**config.mk**
```make
export PLATFORM = asap7
export DESIGN_NAME = dma_io_peripheral
export DESIGN_NICKNAME = d
export VERILOG_FILES = /design/src/rtl/dma_io_peripheral.sv
export SDC_FILE = /design/constraint.sdc
export NUM_CORES = 1
export LEC_CHECK = 0
export BUFFER_PORTS_ARGS = -buffer_cell BUFx2_ASAP7_75t_R
export CORE_ASPECT_RATIO = 1.25
export CORE_MARGIN = 2
export CORE_UTILIZATION = 55
export CORNER = TC
export CTS_BUF_LIST = BUFx8_ASAP7_75t_R
export DETAILED_ROUTE_END_ITERATION = 6
export MAX_ROUTING_LAYER = M5
export PLACE_DENSITY = 0.76
export SLEW_MARGIN = 20
export SYNTH_ARGS = -nofsm -noshare
export SYNTH_HDL_FRONTEND = slang
export SYNTH_SLANG_ARGS = --single-unit
```
**constraint.sdc**
```tcl
# times in ps, capacitances in fF
create_clock -name Clock -period 1160 [get_ports Clock]
set_clock_uncertainty 20 [all_clocks]
set_input_delay 348 -clock Clock [delete_from_list [all_inputs] [get_ports Clock]]
set_output_delay 348 -clock Clock [all_outputs]
set_load 1 [all_outputs]
```
**src/rtl/dma_io_peripheral.sv**
```systemverilog
// Peripheral-side 8237A DMA channel responder: raises DREQ, follows DACK and the nIOR/nIOW strobes,
// and moves bytes between the ISA-style data bus and local TX/RX FIFOs.
module dma_io_peripheral #(
  parameter int FIFO_DEPTH = 8,
  parameter bit DEMAND     = 1'b0
) (
  input  logic       Clock,
  input  logic       Reset,
  input  logic       req_start,
  input  logic       dir,
  output logic       DREQ,
  input  logic       nDACK,
  input  logic       nIOR,
  input  logic       nIOW,
  input  logic       nEOP,
  output logic [7:0] data_out,
  output logic       data_oe,
  input  logic [7:0] data_in,
  input  logic       tx_valid,
  input  logic [7:0] tx_data,
  output logic       tx_ready,
  output logic       rx_valid,
  output logic [7:0] rx_data,
  input  logic       rx_ready,
  output logic       busy,
  output logic       done,
  output logic [1:0] err,
  output logic [2:0] dbg_state
);

  localparam int AW = $clog2(FIFO_DEPTH);
  localparam int PW = AW + 1;
  localparam logic [PW-1:0] L_FULL = PW'(FIFO_DEPTH);

  typedef enum logic [2:0] {
    S_IDLE = 3'd0,
    S_REQ  = 3'd1,
    S_ACK  = 3'd2,
    S_WAIT = 3'd3,
    S_TERM = 3'd4
  } state_t;

  state_t        r_state;
  logic          r_dir;
  logic          r_dreq;
  logic          r_done;
  logic          r_busy;
  logic          r_ior_q;
  logic          r_iow_q;
  logic [7:0]    r_din;
  logic [1:0]    r_err;
  logic [7:0]    r_tx_mem [FIFO_DEPTH];
  logic [PW-1:0] r_tx_wr;
  logic [PW-1:0] r_tx_rd;
  logic [7:0]    r_rx_mem [FIFO_DEPTH];
  logic [PW-1:0] r_rx_wr;
  logic [PW-1:0] r_rx_rd;

  state_t        w_state_nxt;
  logic          w_dreq_nxt;
  logic          w_dack;
  logic          w_eop;
  logic          w_ior_rise;
  logic          w_iow_rise;
  logic          w_strobe;
  logic [PW-1:0] w_tx_count;
  logic [PW-1:0] w_rx_count;
  logic [PW-1:0] w_tx_count_nxt;
  logic [PW-1:0] w_rx_count_nxt;
  logic          w_tx_empty;
  logic          w_tx_full;
  logic          w_rx_empty;
  logic          w_rx_full;
  logic          w_tx_push;
  logic          w_tx_pop;
  logic          w_tx_unf;
  logic          w_rx_push;
  logic          w_rx_pop;
  logic          w_rx_ovf;
  logic          w_exhausted_nxt;

  // Bus handshake: a strobe counts only in ACK with DACK low, and completes on its rising edge
  // (registered previous sample low, current sample high). Local sides are valid/ready: a byte
  // moves on any cycle where valid and ready are both high.
  assign w_dack     = !nDACK;
  assign w_ior_rise = (r_state == S_ACK) && w_dack && !r_dir && !r_ior_q && nIOR;
  assign w_iow_rise = (r_state == S_ACK) && w_dack &&  r_dir && !r_iow_q && nIOW;
  assign w_strobe   = w_ior_rise || w_iow_rise;
  assign w_eop      = w_dack && !nEOP &&
                      ((r_state == S_REQ) || (r_state == S_ACK) || (r_state == S_WAIT));

  assign w_tx_count = r_tx_wr - r_tx_rd;
  assign w_rx_count = r_rx_wr - r_rx_rd;
  assign w_tx_empty = (w_tx_count == '0);
  assign w_tx_full  = (w_tx_count == L_FULL);
  assign w_rx_empty = (w_rx_count == '0);
  assign w_rx_full  = (w_rx_count == L_FULL);

  assign w_tx_push = tx_valid && !w_tx_full;
  assign w_tx_pop  = w_ior_rise && !w_tx_empty;
  assign w_tx_unf  = w_ior_rise && w_tx_empty;
  assign w_rx_pop  = !w_rx_empty && rx_ready;
  // A full RX still accepts a byte when the consumer frees a slot in the same cycle.
  assign w_rx_push = w_iow_rise && (!w_rx_full || w_rx_pop);
  assign w_rx_ovf  = w_iow_rise && w_rx_full && !w_rx_pop;

  assign w_tx_count_nxt = w_tx_count + PW'(w_tx_push) - PW'(w_tx_pop);
  assign w_rx_count_nxt = w_rx_count + PW'(w_rx_push) - PW'(w_rx_pop);
  assign w_exhausted_nxt = r_dir ? (w_rx_count_nxt == L_FULL) : (w_tx_count_nxt == '0);

  always_comb begin
    w_state_nxt = r_state;
    case (r_state)
      S_IDLE: if (req_start) w_state_nxt = S_REQ;
      S_REQ:  if (w_dack) w_state_nxt = S_ACK;
      S_ACK: begin
        if (!DEMAND && w_strobe) w_state_nxt = S_WAIT;
        else if (!w_dack)        w_state_nxt = S_REQ;
      end
      S_WAIT: if (!w_dack) w_state_nxt = S_REQ;
      S_TERM: w_state_nxt = S_IDLE;
      default: w_state_nxt = S_IDLE;
    endcase
    if (w_eop) w_state_nxt = S_TERM;
  end

  always_comb begin
    w_dreq_nxt = 1'b0;
    case (w_state_nxt)
      S_REQ:   w_dreq_nxt = 1'b1;
      S_ACK:   w_dreq_nxt = DEMAND && !w_exhausted_nxt;
      default: w_dreq_nxt = 1'b0;
    endcase
  end

  always_ff @(posedge Clock) begin
    if (Reset) begin
      r_state <= S_IDLE;
      r_dir   <= 1'b0;
      r_dreq  <= 1'b0;
      r_done  <= 1'b0;
      r_busy  <= 1'b0;
      r_ior_q <= 1'b1;
      r_iow_q <= 1'b1;
      r_din   <= 8'h00;
      r_err   <= 2'b00;
      r_tx_wr <= '0;
      r_tx_rd <= '0;
      r_rx_wr <= '0;
      r_rx_rd <= '0;
    end else begin
      r_state <= w_state_nxt;
      r_dreq  <= w_dreq_nxt;
      r_done  <= (w_state_nxt == S_TERM);
      r_busy  <= (w_state_nxt != S_IDLE);
      if ((r_state == S_IDLE) && req_start) r_dir <= dir;
      r_ior_q <= nIOR;
      r_iow_q <= nIOW;
      if (!nIOW) r_din <= data_in;
      r_err   <= r_err | {w_rx_ovf, w_tx_unf};
      if (w_tx_push) r_tx_wr <= r_tx_wr + 1'b1;
      if (w_tx_pop)  r_tx_rd <= r_tx_rd + 1'b1;
      if (w_rx_push) r_rx_wr <= r_rx_wr + 1'b1;
      if (w_rx_pop)  r_rx_rd <= r_rx_rd + 1'b1;
    end
  end

  // Storage arrays need no reset; the pointers define what is valid.
  always_ff @(posedge Clock) begin
    if (w_tx_push) r_tx_mem[r_tx_wr[AW-1:0]] <= tx_data;
    if (w_rx_push) r_rx_mem[r_rx_wr[AW-1:0]] <= r_din;
  end

  assign DREQ      = r_dreq;
  assign done      = r_done;
  assign busy      = r_busy;
  assign err       = r_err;
  assign dbg_state = r_state;
  assign data_out  = w_tx_empty ? 8'h00 : r_tx_mem[r_tx_rd[AW-1:0]];
  assign data_oe   = (r_state == S_ACK) && !r_dir && w_dack && !nIOR;
  assign tx_ready  = !w_tx_full;
  assign rx_valid  = !w_rx_empty;
  assign rx_data   = r_rx_mem[r_rx_rd[AW-1:0]];

endmodule

```
After elaboration in Yosys (flattened, before gate mapping)
Memory sizes are Yosys's and may differ from the RTL's. A register that Yosys moved wholly into a read port is not among the register bits.
Cells that the tools add are included.
{"block": "op_classes", "n_eq_ne": 7, "mux": 16, "n_bitwise": 1, "addsub": 6, "reduce_logical": 39}
{"op": "$mux 3", "n": 9}
{"op": "$logic_and 1x1->1", "n": 20}
{"op": "$add 4x1->4 const B", "n": 4}
{"op": "$pmux 3 s4", "n": 1}
{"op": "$logic_not 1->1", "n": 11}
{"op": "$eq 4x4->1 const B", "n": 2}
{"op": "$logic_not 4->1", "n": 2}
{"op": "$mux 8", "n": 1}
{"op": "$sub 4x4->4", "n": 2}
{"op": "$eq 3x1->1 const B", "n": 2}
{"op": "$eq 3x2->1 const B", "n": 2}
{"op": "$mux 1", "n": 5}
{"op": "$logic_or 1x1->1", "n": 4}
{"op": "$eq 3x3->1 const B", "n": 1}
{"op": "$logic_not 3->1", "n": 1}
{"op": "$reduce_bool 3->1", "n": 1}
{"op": "$or 2x2->2", "n": 1}
{"block": "word_totals", "elab_cells": 84, "out_inout_bits": 27, "ramBits": 128, "reg_bits": 35, "mem_count": 2}
{"memory": "r_rx_mem", "words": 8, "width": 8, "rd": 1, "rd_ports_with_merged_regs": 1, "write_ports": 1, "line_no": "55", "text": "logic [7:0] r_rx_mem [FIFO_DEPTH];"}
{"memory": "r_tx_mem", "words": 8, "width": 8, "rd": 1, "rd_ports_with_merged_regs": 1, "write_ports": 1, "line_no": "52", "text": "logic [7:0] r_tx_mem [FIFO_DEPTH];"}

Depth between registers and ports, before layout
{"block": "logic_depth", "ltp_word": 11, "depth_mapped": 12, "depth_no_buf": 9}

Worst setup path after synthesis
OpenSTA, ideal clock, no wires.
{"block": "synth_timing", "path_type": "input port to output port", "from": "in nDACK", "to": "out data_oe", "arrival_ps": 437.1, "path_slack_ps": 354.9, "stages": 3, "path_cell_list": "INVx1 AND5x1 AND2x2"}
{"block": "synth_between", "elab_chain_len": 3}
{"item": "start, declared", "line_no": "12", "text": "input logic nDACK,"}
{"item": "$logic_not 1->1", "line_no": "85", "text": "assign w_dack = !nDACK;"}
{"item": "$logic_and 1x1->1 (2 in a row)", "line_no": "180", "text": "assign data_oe = (r_state == S_ACK) && !r_dir && w_dack && !nIOR;"}
{"item": "end, declared", "line_no": "17", "text": "output logic data_oe,"}
Every way passes these cells.

Worst setup path in the final report
Ends and elaborated chain as after synthesis.

==> metrics.log <==
[metrics] maximum ir drop on the vdd rail: ~1.3 mV
[metrics] cell area reported after detailed placement: 122.4 µm²
[metrics] fraction of registers with async set/reset: 0%
[metrics] critical path peak fanout: 5
[metrics] Die Ht: 20.57 µm
[metrics] Design Area, Final: 128.4 µm²
[metrics] Mapped Nets: 940
[metrics] actual transition at the worst max-transition pin: 231.2 ps
[metrics] setup repair after global routing missed its margin: false
[metrics] count of buffering cells on the critical path with inverters included: 3
[metrics] area overhead of the layout relative to synthesis: 6.288%
[metrics] filler cell count in the final layout: between 1k and 1.5k
[metrics] post-route antenna net violation count: 0
[metrics] wire per inst: 2.019 µm
[metrics] Clock transition at path regs: 20 ps
[metrics] gate family responsible for the most delay along the worst path: simple AND/OR/NAND/NOR gates
[metrics] critical path, cell by cell: BUFx2 > INVx1 > AND5x1 > AND2x2 > BUFx2
[metrics] Iter 0 DRT Violations: approximately 150
[metrics] worst setup margin: between 300 and 400 ps
[metrics] status: finished clean
[metrics] global placer's final weighted congestion: 0.6410
[metrics] number of register bits inferred by synthesis: 168
[metrics] parity-gate share of the synthesized area counting xor and xnor cells: 2.209%
[metrics] arrival time at the worst endpoint: 491 ps
[metrics] worst hold margin: about 34 ps
[metrics] number of global-route vias before repair: 6,919
[metrics] Ys Warns: 1
[metrics] routed vias: 7,466
[metrics] cell count after synthesis: around 910
[metrics] share of final-layout standard cells stronger than drive strength 1: ~37%
[metrics] TritonCTS clock tree: built
[metrics] number of clock sinks: 168
[metrics] final count of pins violating max slew: 0
[metrics] pin count of the biggest net entering global routing: 65
[metrics] Required @ worst endpoint: 792 ps
[metrics] fraction of the mapped netlist area in adder cells: 0.3379%
[metrics] number of setup buffers added after CTS: 0
[metrics] Max stage delay cell, worst path: AND5x1
[metrics] worst setup timing slack at the placement stage: 301.9 ps
[metrics] Avg Synthesized Cell Area: 0.1325 µm²
[metrics] CTS Root Buffer Type: BUFx8
[metrics] dominant cell type by count on the critical path: BUFx2
[metrics] dominant combinational cell family by area after synthesis: compound AO/OA/AOI/OAI gates
[metrics] ANT cells: 0
[metrics] total clock buffers created by CTS: 17
[metrics] number of I/O port buffers: 52
[metrics] share of the synthesized area in the top cell type: 40.55%
[metrics] synthesized-area fraction occupied by and/or/nand/nor cells: 23.74%
[metrics] Worst setup SP type: primary input
[metrics] cell taking the most area after synthesis: DFFHQNx1
[metrics] count of different cell masters after synthesis: 35
[metrics] post-detailed-route via-to-cell ratio: 7.070
[metrics] Area contributors post-synth: DFFHQNx1, NAND2x1, OA211x2
[metrics] most frequent cells after synthesis: DFFHQNx1, NAND2x1, INVx1, OA21x2, AND2x2
[metrics] total wirelength of the detailed-routed design: 2132 µm
[metrics] leftover overflow at the end of global routing: 0
[metrics] maxcap violations: 0
[metrics] netlist area before placement: 120.8 µm²
[metrics] Worst Setup End Kind: primary output
[metrics] setup TNS: 0 ps
[metrics] FP Rows: 60
[metrics] complex-gate fraction of the synthesized area: 24.97%
[metrics] post-DP HPWL: around 1500 µm
[metrics] IO Pins: 53
[metrics] final worst-path cycle share: 74.05%
[metrics] kind of critical path: primary input to primary output
[metrics] initial core utilization: 56.60%
[metrics] Synth Flop Type: DFFHQNx1
[metrics] number of gates resized after CTS: 0
[metrics] Core Area: between 200 and 250 µm²
[metrics] wire length of the first global-routing pass: 3430 µm
[metrics] length of the first detailed-routing pass in iterations: 2
[metrics] later-pin clock latency in the skew report: 67 ps
[metrics] number of hold violations in the final report: 0
[metrics] die width: 17.26 µm
[metrics] Die Area: approximately 350 µm²
[metrics] maximum clock path buffer count: 2
[metrics] remaining routing DRC violations: 0
[metrics] most instantiated library cell after synthesis: DFFHQNx1
[metrics] number of hold buffers added after CTS: 0
[metrics] setup-violating endpoint count in the final report: 0
[metrics] total leakage power: 118.1 nW
[metrics] Max H-tree Level: 4
[metrics] delay of the slowest cell on the worst path: 57 ps
[metrics] min-delay worst type: flop to flop
[metrics] maximum clock rate: 1.164 GHz
[metrics] Final Critical Period: 858.9 ps
[metrics] share of the yosys chip area belonging to registers: 40.55%
[metrics] final layout net count: ~950
[metrics] power density normalized to cell area: around 3700 nW/µm²
[metrics] max_slew headroom: 27.76%
[metrics] GRT Overall Usage: 9.512%
path summary, 6_finish.rpt:
check / slack (ps) / to / start / cells after the start
worst min register to register: 34 / r_rx_mem[5][0]$_DFFE_PP_ / r_rx_mem[5][0]$_DFFE_PP_ / 1
worst min-delay path: 34 / r_rx_mem[5][0]$_DFFE_PP_ / r_rx_mem[5][0]$_DFFE_PP_ / 1
worst max-delay path: 301 / data_oe / nDACK / 5
worst max register to register: 606 / r_rx_wr[2]$_SDFFE_PP0P_ / r_rx_wr[0]$_SDFFE_PP0P_ / 8
flip-flops by register name (all words and copies together) (netlist names), named ones only:
name,count
r_rx_mem,64
r_tx_mem,64
r_din,8
r_rx_rd,4
r_rx_wr,4
r_tx_rd,4
r_tx_wr,4
dbg_state,3
err,2
DREQ,1
busy,1
r_dir,1
r_ior_q,1
r_iow_q,1
through the flow:
step	utilization (%)	power, mW	instances
final	60.16	0.4724	1056
after global routing	60.16	0.4856	1056
after CTS	60.16	0.4744	1056
after detailed placement	57.32	0.3410	1024
after global placement	57.32	0.3403	1024
after floorplan	-	0.3289	912
area by class of cell:
cell class	count	area, µm²	share of cell area [%]
Inverter	88	3.878	3.020
Timing Repair Buffer	55	4.053	3.157
Clock inverter	14	2.901	2.260
Clock buffer	18	3.149	2.453
Multi-Input combinational cell	593	61.92	48.22
Sequential cell	168	49.00	38.16
Tap cell	120	3.499	2.725
layer usage:
metal	GRT usage, %	wire length, µm	share of wire [%]
M3	15.68	1118	52
M7	-	0	0
M2	15.39	840	39
M5	2.454	76	3.6
M4	1.792	96	4.5
M6	-	0	0
cells by family (layout without fill, tap and decap cells):
family,after synthesis,after routing
AND/OR/NAND/NOR,312,312
AO/OA/AOI/OAI,263,263
flip-flops,168,168
buffers and inverters,151,175
XOR/XNOR,16,16
adder cells (fa/ha/maj),2,2
cells in the final DEF, fill, tap and decap left out, types with 6 or more instances in the layout:
cell type	Yosys	routed
AND2x2	73	73
AND3x1	20	20
AO211x2	8	8
AO21x1	25	25
AOI21x1	66	66
BUFx2	35	52
BUFx8	0	18
DFFHQNx1	168	167
INVx1	86	86
NAND2x1	139	139
OA211x2	68	68
OA21x2	77	77
OAI21x1	10	10
OR2x2	14	14
OR3x1	39	39
OR4x1	7	7
XNOR2x1	6	6
where the power goes:
part / internal (mW) / total [mW] / switching (mW) / leakage [nW]
Sequential: 0.200 / 0.218 / 0.0171 / 36.9
Clock: 0.0623 / 0.138 / 0.0758 / 6.66
Combinational: 0.0638 / 0.117 / 0.0529 / 74.6
Total: 0.327 / 0.472 / 0.146 / 118
(Power assumes the default switching activity.)
